File: config.mk
export PLATFORM = asap7
export DESIGN_NAME = comma_word_aligner_flat
export DESIGN_NICKNAME = d
export VERILOG_FILES = /design/src/rtl/comma_word_aligner_if.sv /design/src/rtl/comma_word_aligner.sv /design/src/flat_wrapper.sv
export SDC_FILE = /design/constraint.sdc
export NUM_CORES = 1
export LEC_CHECK = 0
export ABC_AREA = 0
export ABC_CLOCK_PERIOD_IN_PS = 600
export BUFFER_PORTS_ARGS = -buffer_cell BUFx2_ASAP7_75t_R
export CAP_MARGIN = 20
export CELL_PAD_IN_SITES_DETAIL_PLACEMENT = 1
export CELL_PAD_IN_SITES_GLOBAL_PLACEMENT = 1
export CORE_UTILIZATION = 47
export CORNER = BC
export CTS_BUF_LIST = BUFx4_ASAP7_75t_R BUFx8_ASAP7_75t_R
export DETAILED_ROUTE_END_ITERATION = 8
export PLACE_DENSITY_LB_ADDON = 0.1
export SETUP_SLACK_MARGIN = 2.0
export SYNTH_ARGS = -nofsm -noshare
export SYNTH_HDL_FRONTEND = slang
export SYNTH_SLANG_ARGS = --single-unit
File: constraint.sdc
# times in ps, capacitances in fF
create_clock -name CLK -period 600 [get_ports CLK]
set_input_delay 90 -clock CLK [delete_from_list [all_inputs] [get_ports CLK]]
set_output_delay 90 -clock CLK [all_outputs]
set_load 2 [all_outputs]
File: src/rtl/comma_word_aligner_if.sv
// -----------------------------------------------------------------------------
// comma_word_aligner_if
// Bundles the word-stream signals between the PMA receive path, the comma word
// aligner and the 8b/10b decoder that follows it.
//   Data_in        unaligned 10-bit word from the PMA, bit0 = first received bit
//   Data_in_valid  Data_in qualifier
//   Data_out       boundary-aligned symbol, bit0 = bit a of abcdeifghj
//   Data_out_valid Data_out qualifier
//   K285           Data_out is a K28.5 comma (either running disparity)
//   Aligned        word boundary locked
//   Align_offset   bit offset currently applied (0..9)
// master drives the unaligned stream (PMA side / testbench); slave is the aligner.
// -----------------------------------------------------------------------------
interface comma_word_aligner_if;
   logic [9:0] Data_in;
   logic       Data_in_valid;
   logic [9:0] Data_out;
   logic       Data_out_valid;
   logic       K285;
   logic       Aligned;
   logic [3:0] Align_offset;

   modport master (
      output Data_in, Data_in_valid,
      input  Data_out, Data_out_valid, K285, Aligned, Align_offset
   );

   modport slave (
      input  Data_in, Data_in_valid,
      output Data_out, Data_out_valid, K285, Aligned, Align_offset
   );
endinterface

File: src/rtl/comma_word_aligner.sv
// -----------------------------------------------------------------------------
// comma_word_aligner
// Hunts for K28.5 commas at all 10 bit offsets of a two-word window built from
// the current and previous valid PMA words, locks the word boundary after
// LOCK_COUNT consecutive commas at one offset and drops lock after LOSS_COUNT
// consecutive commas at a foreign offset. Output latency is one cycle from the
// valid input word.
// Ports:
//   CLK  word clock, all logic on posedge
//   Rst  synchronous active-high reset
//   bus  comma_word_aligner_if.slave (Data_in/valid in; Data_out/valid, K285,
//        Aligned, Align_offset out)
// Parameters:
//   DATA_WIDTH  symbol width, only 10 is supported
//   LOCK_COUNT  consecutive same-offset commas needed to lock (1..15)
//   LOSS_COUNT  consecutive foreign-offset commas needed to drop lock (1..15)
// -----------------------------------------------------------------------------
module comma_word_aligner #(
   parameter int DATA_WIDTH = 10,
   parameter int LOCK_COUNT = 3,
   parameter int LOSS_COUNT = 4
) (
   input  logic                 CLK,
   input  logic                 Rst,
   comma_word_aligner_if.slave  bus
);

   localparam logic [DATA_WIDTH-1:0] COMMA_NEG = 10'h17C;  // K28.5, RD-
   localparam logic [DATA_WIDTH-1:0] COMMA_POS = 10'h283;  // K28.5, RD+
   localparam logic [3:0]            LOCK_TH   = 4'(LOCK_COUNT);
   localparam logic [3:0]            LOSS_TH   = 4'(LOSS_COUNT);

   typedef enum logic [1:0] {
      ST_UNLOCKED,
      ST_CHECK,
      ST_LOCKED
   } state_e;

   state_e                  state_q, state_d;
   logic [DATA_WIDTH-1:0]   prev_q;
   logic [3:0]              cnt_q, cnt_d;
   logic [3:0]              miss_q, miss_d;
   logic [3:0]              off_q, off_d;
   logic [DATA_WIDTH-1:0]   dout_q, dout_d;
   logic                    dvalid_q;
   logic                    k285_q, k285_d;
   logic                    aligned_q, aligned_d;

   logic [2*DATA_WIDTH-1:0] window;
   logic                    hit;
   logic [3:0]              hit_off;

   function automatic logic is_comma(input logic [DATA_WIDTH-1:0] c);
      return (c == COMMA_NEG) || (c == COMMA_POS);
   endfunction

   // Current word on top, previous valid word below: a symbol straddling the
   // word boundary is visible as one contiguous 10-bit slice.
   assign window = {bus.Data_in, prev_q};

   // Scan from the highest offset down so the lowest matching offset is the
   // one left standing when several slices match.
   // NOTE: every variable written in always_comb gets a default first, otherwise
   // a path that skips the assignment infers a latch.
   always_comb begin
      hit     = 1'b0;
      hit_off = 4'd0;
      for (int k = DATA_WIDTH - 1; k >= 0; k--) begin
         if (is_comma(window[k +: DATA_WIDTH])) begin
            hit     = 1'b1;
            hit_off = 4'(k);
         end
      end
   end

   // Lock FSM next state; only valid words carrying a comma move it.
   always_comb begin
      state_d = state_q;
      cnt_d   = cnt_q;
      miss_d  = miss_q;
      off_d   = off_q;

      if (bus.Data_in_valid && hit) begin
         unique case (state_q)
            ST_UNLOCKED: begin
               off_d   = hit_off;
               cnt_d   = 4'd1;
               miss_d  = 4'd0;
               state_d = (LOCK_TH <= 4'd1) ? ST_LOCKED : ST_CHECK;
            end
            ST_CHECK: begin
               if (hit_off == off_q) begin
                  cnt_d = (cnt_q == 4'hF) ? cnt_q : cnt_q + 4'd1;
                  if (cnt_d >= LOCK_TH) begin
                     state_d = ST_LOCKED;
                     miss_d  = 4'd0;
                  end
               end else begin
                  // Restart the count at the newly seen offset.
                  off_d = hit_off;
                  cnt_d = 4'd1;
               end
            end
            ST_LOCKED: begin
               if (hit_off == off_q) begin
                  miss_d = 4'd0;
               end else begin
                  miss_d = (miss_q == 4'hF) ? miss_q : miss_q + 4'd1;
                  if (miss_d >= LOSS_TH) begin
                     // Offset is kept; the next comma re-seeds it anyway.
                     state_d = ST_UNLOCKED;
                     cnt_d   = 4'd0;
                     miss_d  = 4'd0;
                  end
               end
            end
            default: state_d = ST_UNLOCKED;
         endcase
      end
   end

   // Output slice uses the offset after this cycle's update, so the word that
   // completes lock already leaves aligned.
   always_comb begin
      dout_d = dout_q;
      for (int k = 0; k < DATA_WIDTH; k++) begin
         if (off_d == 4'(k)) dout_d = window[k +: DATA_WIDTH];
      end
      k285_d    = is_comma(dout_d);
      aligned_d = (state_d == ST_LOCKED);
   end

   // NOTE: sequential state uses non-blocking assignments so every register
   // samples the pre-edge values, independent of statement order.
   always_ff @(posedge CLK) begin
      if (Rst) begin
         state_q   <= ST_UNLOCKED;
         prev_q    <= '0;
         cnt_q     <= 4'd0;
         miss_q    <= 4'd0;
         off_q     <= 4'd0;
         dout_q    <= '0;
         dvalid_q  <= 1'b0;
         k285_q    <= 1'b0;
         aligned_q <= 1'b0;
      end else begin
         dvalid_q <= bus.Data_in_valid;
         // Invalid cycles freeze everything except the output qualifier.
         if (bus.Data_in_valid) begin
            prev_q    <= bus.Data_in;
            state_q   <= state_d;
            cnt_q     <= cnt_d;
            miss_q    <= miss_d;
            off_q     <= off_d;
            dout_q    <= dout_d;
            k285_q    <= k285_d;
            aligned_q <= aligned_d;
         end
      end
   end

   assign bus.Data_out       = dout_q;
   assign bus.Data_out_valid = dvalid_q;
   assign bus.K285           = k285_q;
   assign bus.Aligned        = aligned_q;
   assign bus.Align_offset   = off_q;

endmodule

File: src/flat_wrapper.sv
// flat-port wrapper written by rule: the top's interface ports become plain ports
module comma_word_aligner_flat 
#(
   parameter int DATA_WIDTH = 10,
   parameter int LOCK_COUNT = 3,
   parameter int LOSS_COUNT = 4
)
  (CLK, Rst, bus_Data_in, bus_Data_in_valid, bus_Data_out, bus_Data_out_valid, bus_K285, bus_Aligned, bus_Align_offset);
  comma_word_aligner_if bus_i ();
  input  logic CLK;
  input  logic Rst;
  input wire logic [$bits(bus_i.Data_in)-1:0] bus_Data_in;
  input wire logic [$bits(bus_i.Data_in_valid)-1:0] bus_Data_in_valid;
  output wire logic [$bits(bus_i.Data_out)-1:0] bus_Data_out;
  output wire logic [$bits(bus_i.Data_out_valid)-1:0] bus_Data_out_valid;
  output wire logic [$bits(bus_i.K285)-1:0] bus_K285;
  output wire logic [$bits(bus_i.Aligned)-1:0] bus_Aligned;
  output wire logic [$bits(bus_i.Align_offset)-1:0] bus_Align_offset;
  assign bus_i.Data_in = bus_Data_in;
  assign bus_i.Data_in_valid = bus_Data_in_valid;
  assign bus_Data_out = bus_i.Data_out;
  assign bus_Data_out_valid = bus_i.Data_out_valid;
  assign bus_K285 = bus_i.K285;
  assign bus_Aligned = bus_i.Aligned;
  assign bus_Align_offset = bus_i.Align_offset;
  comma_word_aligner #(.DATA_WIDTH(DATA_WIDTH), .LOCK_COUNT(LOCK_COUNT), .LOSS_COUNT(LOSS_COUNT)) u_core (.CLK(CLK), .Rst(Rst), .bus(bus_i));
endmodule
==> key figures, run 1 <==
Detailed routing
  – Vias per std cell: 9.22
  – DRC marker count from the first detailed-route iteration: 189
  – DR pass1 iterations: 6
  – M2 WL: 694 um
  – M4 WL: 211 um
  – DRT Wirelength: 1900 um
  – Post-route DRC: 0
  – Average wire per standard cell: 2.99 um
  – Vias: 5871
  – DR WL M3: 959 um
  – Post-DRT Antenna Nets: 0

Setup path
  – Crit path arrival time: 547 ps
  – CP required: 636 ps
  – CP startpoint kind: flop
  – Reg-to-reg setup timing slack: 89 ps
  – R2R depth: 13
  – Reg-to-reg endpoint: u_core.bus.K285
  – Setup CP Type: reg2reg
  – Setup crit end kind: flop
  – CP Max Fanout: 22
  – Worst R2R Start: u_core.prev_q[7]

Synth
  – Syn avg cell area: 0.111 um^2
  – Area leader, netlist: DFFHQNx1
  – Synth cell types: 41
  – YS warnings: 1
  – Async set-reset flop share out of synthesis: 0%
  – Register area share after synthesis: 16.4%
  – Cells after synthesis: 559
  – Mapped Nets: 572
  – Top cells by area, synth: DFFHQNx1 16%, OA211x2 6.6%, NAND2x1 6.5%, AO21x1 5.8%, AND4x1 4.9%
  – Synth Cell Area: 62.2 um^2
  – #FFs+latches synth: 35
  – Top_reg_cell synth: DFFHQNx1
  – Share of the synthesized area in the top cell type: 16.4%

Run status
  – Status: completed

Global route
  – All-layer global routing usage: 12.7%
  – Vias in the first global route: 5269
  – Largest net degree at the start of global routing: 32
  – GRT overflow: 0
  – First-pass GRT wire length: 2860 um

Timing
  – Final worst path period need: 511 ps
  – Slew HR: 49.5%
  – Clock Skews: 4.52 ps
  – Tightest Pin Transition: 162 ps
  – Setup slack after layout: 89.3 ps
  – Final Max Tran Viols: 0
  – Setup TNS: 0 ps
  – Final Hold Vio Count: 0
  – # setup viols final: 0
  – Maximum clock frequency: 1960 MHz
  – Final period utilization: 85.1%
  – RSZ-0062 raised after global routing: no

Place
  – IO buf count: 29
  – Dpl ws: 58.2 ps
  – Hpwl dp: 1390 um
  – Routability cong.: 0.602
  – Cells after DPL: 629

CTS
  – Count of clock tree sinks: 35
  – CTS max path bufs: 2
  – CTS clk-pin slew, worst paths: 20 ps
  – CTS tree: built
  – Cts repair resizes: 0
  – Htree depth: 2
  – Setup Buffers After CTS: 0
  – Num CTS Buffers: 5
  – CTS Hold Bufs: 0
  – Clk root buf: BUFx4
  – Skew-Pair Late Insertion Delay: 46 ps

Hold path
  – Worst Hold Endpoint: u_core.cnt_q[2]
  – Min-delay worst type: reg2reg
  – Hold path startpoint: u_core.cnt_q[3]
  – Min-Delay Path Depth: 1

Finish
  – Final Non-Filler Cells: 637
  – Antenna cells: 0
  – Post-layout util: 49.5%
  – Area Growth Syn to Fin: 3.31%
  – Final #Nets: 565
  – Share of cells above drive strength 1: 32.4%
  – Number of fill cells: 946

Die
  – Die X-Extent: 13.5 um
  – Core area: 130 um^2
  – Initial Util: 47.9%
  – Row Count: 42
  – I/O pin total: 30
  – Die area: 182 um^2
  – Die Height: 13.5 um

Power and ir drop
  – Max VDD drop: 1280 uV
  – Overall Power: 0.244 mW
  – Pwr per Cell Area: 3800 nW/um^2
  – Leak Pwr: 43.5 nW

Job
  – Max-cap viol count: 0
-- state kept, by name, indices dropped and copies added (netlist names) --
| register | flops |
|---|---|
| u_core.bus.Aligned | 1 |
| u_core.bus.K285 | 1 |
| u_core.bus.Data_out | 10 |
| u_core.bus.Align_offset | 4 |
| u_core.cnt_q | 4 |
| u_core.prev_q | 10 |
| u_core.state_q | 2 |
| u_core.miss_q | 2 |
| u_core.bus.Data_out_valid | 1 |
-- power by group --
part / internal (mW) / total, mW / switching (mW)
registers: 0.0923 / 0.101 / 0.00917
clock network: 0.0239 / 0.0633 / 0.0393
logic: 0.0342 / 0.0795 / 0.0452
total: 0.150 / 0.244 / 0.0937
-- area by class of cell --
class	count	area (um^2)	area share [%]
clock buffers	5	0.510	0.794
clock inverters	3	0.292	0.454
inverters	53	2.38	3.70
multi-input cells	418	45.4	70.6
flip-flops and latches	35	10.2	15.9
well taps	84	2.45	3.81
repair buffers	39	3.05	4.74
-- placed cells by master, fill, tap and decap left out, types with 11 or more instances in the layout --
master,instances
OA21x2,14
NOR2x1,22
NAND2x1,46
AND2x2,31
OR3x1,28
DFFHQNx1,35
BUFx2,29
OR4x1,25
AOI21x1,13
AND4x1,30
AO21x1,41
INVx1,49
OA211x2,35
AND5x1,11
AND3x1,27
-- logic make-up (layout without fill, tap and decap cells) --
group / count (synthesis) / after routing / share of synthesized area [%]
buf+inv: 106 / 100 / 10.6
xor+xnor: 4 / 4 / 1.03
flops: 35 / 35 / 16.4
compound gates: 180 / 180 / 36.8
simple gates: 234 / 234 / 35.1
-- worst max path at each step --
stage	startpoint	end	slack, ps	cells after the start
after global placement	bus_Data_in[1]	u_core.bus.K285	66	14
after detailed placement	bus_Data_in[2]	u_core.bus.K285	58	14
after global routing	u_core.prev_q[7]	u_core.bus.K285	81	13
final	u_core.prev_q[7]	u_core.bus.K285	89	13
after floorplan	bus_Data_in[1]	u_core.bus.K285	142	17
after CTS	u_core.prev_q[7]	u_core.bus.K285	99	13
-- through the flow --
step           hold WS, ps  area [um^2]
2_1_floorplan         42.2         62.2
3_3_place_gp          43.1         63.5
3_5_place_dp          44.1         63.5
4_1_cts               44.1         64.3
5_1_grt               45.9         64.3
6_report              43.8         64.3
-- metal layers --
layer / track usage, % / vias up / part of all wire [%]
M7: 0 / - / 0
M3: 26.9 / 442 / 50
M5: 2.22 / 0 / 2.0
M1: - / 2111 / -
M2: 29.0 / 3268 / 36
M6: 0 / 0 / 0
M4: 2.98 / 50 / 11
-- synthesized netlist by cell type, types with 2 or more instances --
master     n
AO32x1     5
AOI21x1   13
DFFHQNx1  35
BUFx3     13
OA31x2     4
AOI22x1    6
AND4x1    30
AOI211x1   6
OA211x2   35
AND2x2    31
AO21x1    41
AND3x1    27
NAND2x1   46
OA21x2    14
OAI21x1    7
AND5x1    11
BUFx6f     2
AO222x2    2
OR5x1      4
NOR2x1    22
INVx2      4
AO31x2     6
AO33x2     9
OR3x1     28
INVx1     49
OR4x1     25
AO221x1    9
OR2x2      8
OA33x2     9
AO22x1     5
XNOR2x2    4
AOI221x1   2
AO211x2    3
BUFx2     37
-- worst max-delay path, stage by stage (launching register included) --
cell	delay [ps]
DFFHQNx1	78
INVx1	49
OR4x1	33
OA33x2	32
AND4x1	30
NAND3x1	23
AO22x2	44
AND4x1	54
AO221x1	31
AO31x2	22
AND2x2	15
AND5x1	30
AND5x1	31
OA31x2	21
No activity file was read; power rests on OpenSTA's default activity.
==> run 2, diff against run 1 <==
--- a/config.mk
+++ b/config.mk
@@ -11,12 +11,14 @@
 export CAP_MARGIN = 20
 export CELL_PAD_IN_SITES_DETAIL_PLACEMENT = 1
 export CELL_PAD_IN_SITES_GLOBAL_PLACEMENT = 1
+export CORE_MARGIN = 1
 export CORE_UTILIZATION = 47
 export CORNER = BC
 export CTS_BUF_LIST = BUFx4_ASAP7_75t_R BUFx8_ASAP7_75t_R
 export DETAILED_ROUTE_END_ITERATION = 8
-export PLACE_DENSITY_LB_ADDON = 0.1
+export PLACE_DENSITY_LB_ADDON = 0.12
 export SETUP_SLACK_MARGIN = 2.0
+export SLEW_MARGIN = 20
 export SYNTH_ARGS = -nofsm -noshare
 export SYNTH_HDL_FRONTEND = slang
 export SYNTH_SLANG_ARGS = --single-unit
==> run 2 against run 1 <==
Against the previous run:
- setup slack improved by 1.1 ps
- total power increased by 1.4%
- die area unchanged
- global-route usage decreased by 0.15 points
==> key figures, run 2 (same netlist as run 1, synthesis figures left out) <==
Die
  – Core area: 130 um^2
  – Die Height: 13.5 um
  – Die area: 182 um^2
  – Initial Util: 47.9%
  – I/O pin total: 30
  – Row Count: 42
  – Die X-Extent: 13.5 um

Setup path
  – Crit-path cells: INVx1, OR4x1, OA33x2, AND4x1, NAND3x1, AO22x2, AND4x1, AO221x1, AO31x2, AND2x2, AND5x1, AND5x1, OA31x2
  – Slowest CP cell: DFFHQNx1
  – Setup CP Type: reg2reg
  – Crit path arrival time: 546 ps
  – CP startpoint kind: flop
  – CP required: 636 ps
  – Setup crit end kind: flop
  – Slowest cell delay on critical path: 69 ps
  – CP Max Fanout: 22

Place
  – IO buf count: 29
  – Routability cong.: 0.614
  – Hpwl dp: 1390 um

CTS
  – CTS clk-pin slew, worst paths: 19 ps
  – Count of clock tree sinks: 35
  – Clk root buf: BUFx4
  – Htree depth: 2
  – Cts repair resizes: 0
  – Skew-Pair Late Insertion Delay: 44 ps
  – Setup Buffers After CTS: 0
  – Num CTS Buffers: 5
  – CTS Hold Bufs: 0
  – CTS max path bufs: 2
  – CTS tree: built

Detailed routing
  – DR pass1 iterations: 4
  – Vias per std cell: 9.13
  – Post-route DRC: 0
  – Post-DRT Antenna Nets: 0
  – Average wire per standard cell: 2.96 um
  – Vias: 5817
  – DRT Wirelength: 1890 um
  – DRC marker count from the first detailed-route iteration: 263

Power and ir drop
  – Pwr per Cell Area: 3850 nW/um^2
  – Overall Power: 0.248 mW
  – Leak Pwr: 43.6 nW
  – Max VDD drop: 1230 uV

Timing
  – Tightest Pin Transition: 160 ps
  – Final Hold Vio Count: 0
  – # setup viols final: 0
  – Final period utilization: 84.9%
  – Final Max Tran Viols: 0
  – Setup TNS: 0 ps
  – Maximum clock frequency: 1960 MHz
  – Final worst path period need: 510 ps
  – RSZ-0062 raised after global routing: no
  – Clock Skews: 2.36 ps
  – Slew HR: 50.0%

Global route
  – GRT overflow: 0
  – Vias in the first global route: 5252
  – All-layer global routing usage: 12.5%
  – Largest net degree at the start of global routing: 32
  – First-pass GRT wire length: 2840 um

Run status
  – Status: completed

Finish
  – Final #Nets: 565
  – Area Growth Syn to Fin: 3.42%
  – Area of the multi-input gates: 45.4 um^2
  – Antenna cells: 0
  – Number of fill cells: 940
  – Share of cells above drive strength 1: 32.4%
  – Register area: 10.2 um^2
  – Leading cell type in the layout, fill and taps excluded: INVx1
  – Most frequent cells in the layout: 49 x INVx1, 46 x NAND2x1, 41 x AO21x1, 35 x OA211x2, 35 x DFFHQNx1

Hold path
  – Min-delay worst type: reg2reg

Job
  – Max-cap viol count: 0
[run 2: cell count changes in the layout (fill, tap and decap cells not counted), sizes merged]
cell / previous run / this run
BUF: 44 / 45
INV: 56 / 55
[run 2: worst paths after layout]
path                     from               to  slack [ps]  cells past startpoint
max reg2reg  u_core.prev_q[9]  u_core.bus.K285          90                     13
min           u_core.cnt_q[3]  u_core.cnt_q[2]          45                      1
min reg2reg   u_core.cnt_q[3]  u_core.cnt_q[2]          45                      1
max          u_core.prev_q[9]  u_core.bus.K285          90                     13
[run 2: layer usage]
layer / vias up / wire [um] / GRT usage (%) / share of wire [%]
M1: 2111 / - / - / -
M2: 3180 / 671 / 27.5 / 36
M3: 480 / 964 / 26.9 / 51
M4: 46 / 195 / 2.94 / 10
M5: 0 / 55 / 3.21 / 2.9
M6: 0 / 0 / 0 / 0
M7: - / 0 / 0 / 0
[run 2: worst max-delay path: cells and delay by family, from the launching register on]
kind	cells	cell delay [ps]
DFF	1	69
AOI/OAI and AO/OA	5	150
and+or+nand+nor	7	223
buffers and inverters	1	50
[run 2: per-stage QoR]
step | util, % | cell area [um^2] | hold slack [ps] | worst slack [ps] | cells
floorplan | - | 62.2 | 42.2 | 142 | 559
global placement | 48.9 | 63.5 | 43.0 | 63.8 | 629
detailed placement | 48.9 | 63.5 | 44.8 | 56.9 | 629
CTS | 49.6 | 64.3 | 44.9 | 98.5 | 637
global route | 49.6 | 64.3 | 45.7 | 80.0 | 637
finish | 49.6 | 64.3 | 44.7 | 90.4 | 637
[run 2: area by class of cell]
cell class	count	area share, %
multi-input combinational	418	70.5
sequential	35	15.9
timing repair buffer	39	4.74
tap	84	3.81
inverter	53	3.69
clock buffer	6	1.07
clock inverter	2	0.295
[run 2: where the power goes]
group	internal, mW	leakage (nW)	switching, mW
logic	0.0343	37.2	0.0457
registers	0.0924	5.68	0.00842
clock network	0.0299	0.680	0.0370
total	0.157	43.6	0.0910
==> run 3, diff against run 2 <==
--- a/config.mk
+++ b/config.mk
@@ -6,13 +6,13 @@
 export NUM_CORES = 1
 export LEC_CHECK = 0
 export ABC_AREA = 0
-export ABC_CLOCK_PERIOD_IN_PS = 600
+export ABC_CLOCK_PERIOD_IN_PS = 457
 export BUFFER_PORTS_ARGS = -buffer_cell BUFx2_ASAP7_75t_R
 export CAP_MARGIN = 20
 export CELL_PAD_IN_SITES_DETAIL_PLACEMENT = 1
 export CELL_PAD_IN_SITES_GLOBAL_PLACEMENT = 1
 export CORE_MARGIN = 1
-export CORE_UTILIZATION = 47
+export CORE_UTILIZATION = 44
 export CORNER = BC
 export CTS_BUF_LIST = BUFx4_ASAP7_75t_R BUFx8_ASAP7_75t_R
 export DETAILED_ROUTE_END_ITERATION = 8
==> constraint.sdc (replaced) <==
# times in ps, capacitances in fF
create_clock -name CLK -period 457 [get_ports CLK]
set_input_delay 68.55 -clock CLK [delete_from_list [all_inputs] [get_ports CLK]]
set_output_delay 68.55 -clock CLK [all_outputs]
set_load 2 [all_outputs]
==> run 3 against run 2 <==
Against the previous run:
- maximum frequency grew 16%
- wire length grew 2.7%
- non-clock buffer count grew 43
- sequential cell count is the same
- hold slack lost 13 ps
- first-iteration DRC count shrank 37%
- cell count grew 7.1%
- largest cell class unchanged
- largest power group unchanged
- setup slack lost 72 ps
==> key figures, run 3 (same netlist as run 1, synthesis figures left out) <==
Run status
  – Status: completed

Timing
  – Final Hold Vio Count: 0
  – Tightest Pin Transition: 163 ps
  – Clock Skews: 2.89 ps
  – Slew HR: 49.0%
  – Maximum clock frequency: 2280 MHz
  – Setup TNS: 0 ps
  – RSZ-0062 raised after global routing: no
  – Final period utilization: 96.0%
  – Hold slack: 31.8 ps
  – Final Max Tran Viols: 0
  – Final worst path period need: 439 ps
  – Setup slack after layout: 18.1 ps
  – # setup viols final: 0

Power and ir drop
  – Clock network fraction of total power: 24.4%
  – Sw frac: 37.5%
  – Leak Pwr: 48.3 nW
  – Pwr per Cell Area: 4750 nW/um^2
  – Max VDD drop: 1830 uV
  – Combinational fraction of design power: 35.6%
  – Overall Power: 0.325 mW
  – Sw power: 0.122 mW
  – Register share of total power: 40.0%
  – P_int: 0.203 mW

Global route
  – All-layer global routing usage: 12.2%
  – Vias in the first global route: 5519
  – Largest net degree at the start of global routing: 32
  – GRT overflow: 0
  – First-pass GRT wire length: 2980 um

Finish
  – Post-layout util: 49.8%
  – Area Growth Syn to Fin: 10.0%
  – Number of fill cells: 1038
  – Final #Nets: 608
  – Share of cells above drive strength 1: 37.2%
  – Antenna cells: 0
  – Leading cell type in the layout, fill and taps excluded: INVx1
  – Most frequent cells in the layout: 49 x INVx1, 46 x NAND2x1, 45 x BUFx3, 41 x AO21x1

CTS
  – CTS Hold Bufs: 0
  – Num CTS Buffers: 5
  – CTS max path bufs: 2
  – Cts repair resizes: 0
  – Htree depth: 2
  – Clk root buf: BUFx4
  – CTS tree: built
  – Skew-Pair Late Insertion Delay: 44 ps
  – Count of clock tree sinks: 35
  – Setup Buffers After CTS: 0
  – CTS clk-pin slew, worst paths: 20 ps

Setup path
  – CP Max Fanout: 30
  – R2R depth: 13
  – CP startpoint kind: flop
  – CP required: 494 ps
  – Worst R2R Start: u_core.prev_q[6]
  – Setup CP Type: reg2reg
  – Crit path arrival time: 476 ps
  – Reg-to-reg endpoint: u_core.bus.K285
  – Setup crit end kind: flop
  – Reg-to-reg setup timing slack: 18 ps

Detailed routing
  – Post-route DRC: 0
  – M4 WL: 195 um
  – M2 WL: 697 um
  – Vias per std cell: 8.72
  – DRC marker count from the first detailed-route iteration: 165
  – DR pass1 iterations: 4
  – Vias: 5947
  – Post-DRT Antenna Nets: 0
  – DRT Wirelength: 1940 um
  – DR top layer: M5
  – DR WL M3: 1010 um
  – Average wire per standard cell: 2.84 um

Hold path
  – Min-delay worst type: in2reg
  – Min-Delay Path Depth: 2
  – Hold path startpoint: Rst
  – Worst Hold Endpoint: u_core.miss_q[0]

Die
  – Initial Util: 45.3%
  – Die Height: 13.9 um
  – Die area: 193 um^2
  – Row Count: 43
  – Die X-Extent: 13.9 um
  – I/O pin total: 30
  – Core area: 137 um^2

Place
  – IO buf count: 29
  – Dpl ws: 4.75 ps
  – Routability cong.: 0.591
  – Hpwl dp: 1470 um

Job
  – Max-cap viol count: 0
[run 3: cell count changes in the layout (fill, tap and decap cells not counted)]
cell    delta
BUFx3     +36
BUFx6f     +7
BUFx8      -1
INVx2      +1
INVx5      +1
INVx6      -1
[run 3: per-stage QoR]
stage                     cells  cell area (um^2)
after floorplan             559              62.2
after global routing        682              68.4
final                       682              68.4
after CTS                   682              68.4
after global placement      674              67.7
after detailed placement    674              67.7
[run 3: critical path: stages, from the launching register on]
cell and delay [ps]:
DFFHQNx1 71, INVx1 29, OR3x1 27, OA33x2 29, AND4x1 30, NAND3x1 23
AOI22x1 16, BUFx6f 23, OR3x1 40, AO32x1 35, AOI21x1 13, AND5x1 30
AND5x1 32, OA31x2 20
[run 3: layout make-up]
class / instances / area, um^2 / area share, %
clock inverters: 3 / 0.233 / 0.341
multi-input cells: 418 / 45.4 / 66.3
repair buffers: 82 / 7.22 / 10.5
inverters: 53 / 2.38 / 3.47
clock buffers: 5 / 0.510 / 0.746
flip-flops and latches: 35 / 10.2 / 14.9
well taps: 86 / 2.51 / 3.67
[run 3: routing by layer]
metal  vias to the layer above  GRT usage (%)
M7                           -              0
M6                           0              0
M5                           0           2.33
M4                          50           2.22
M3                         404           26.9
M2                        3296           27.1
M1                        2197              -
[run 3: worst max-delay path by stage]
stage                           from              end  depth (start not counted)
global route        u_core.prev_q[6]  u_core.bus.K285                         13
detailed placement    bus_Data_in[3]  u_core.bus.K285                         14
floorplan             bus_Data_in[1]  u_core.bus.K285                         17
global placement      bus_Data_in[3]  u_core.bus.K285                         17
CTS                 u_core.prev_q[6]  u_core.bus.K285                         13
finish              u_core.prev_q[6]  u_core.bus.K285                         13
[run 3: power groups by stage]
| stage | sequential, mW | clock, mW | combinational (mW) |
|---|---|---|---|
| floorplan | 0.130 | 0 | 0.0930 |
| global placement | 0.134 | 0 | 0.114 |
| detailed placement | 0.134 | 0 | 0.115 |
| CTS | 0.130 | 0.0809 | 0.115 |
| global route | 0.130 | 0.0839 | 0.120 |
| finish | 0.130 | 0.0794 | 0.116 |
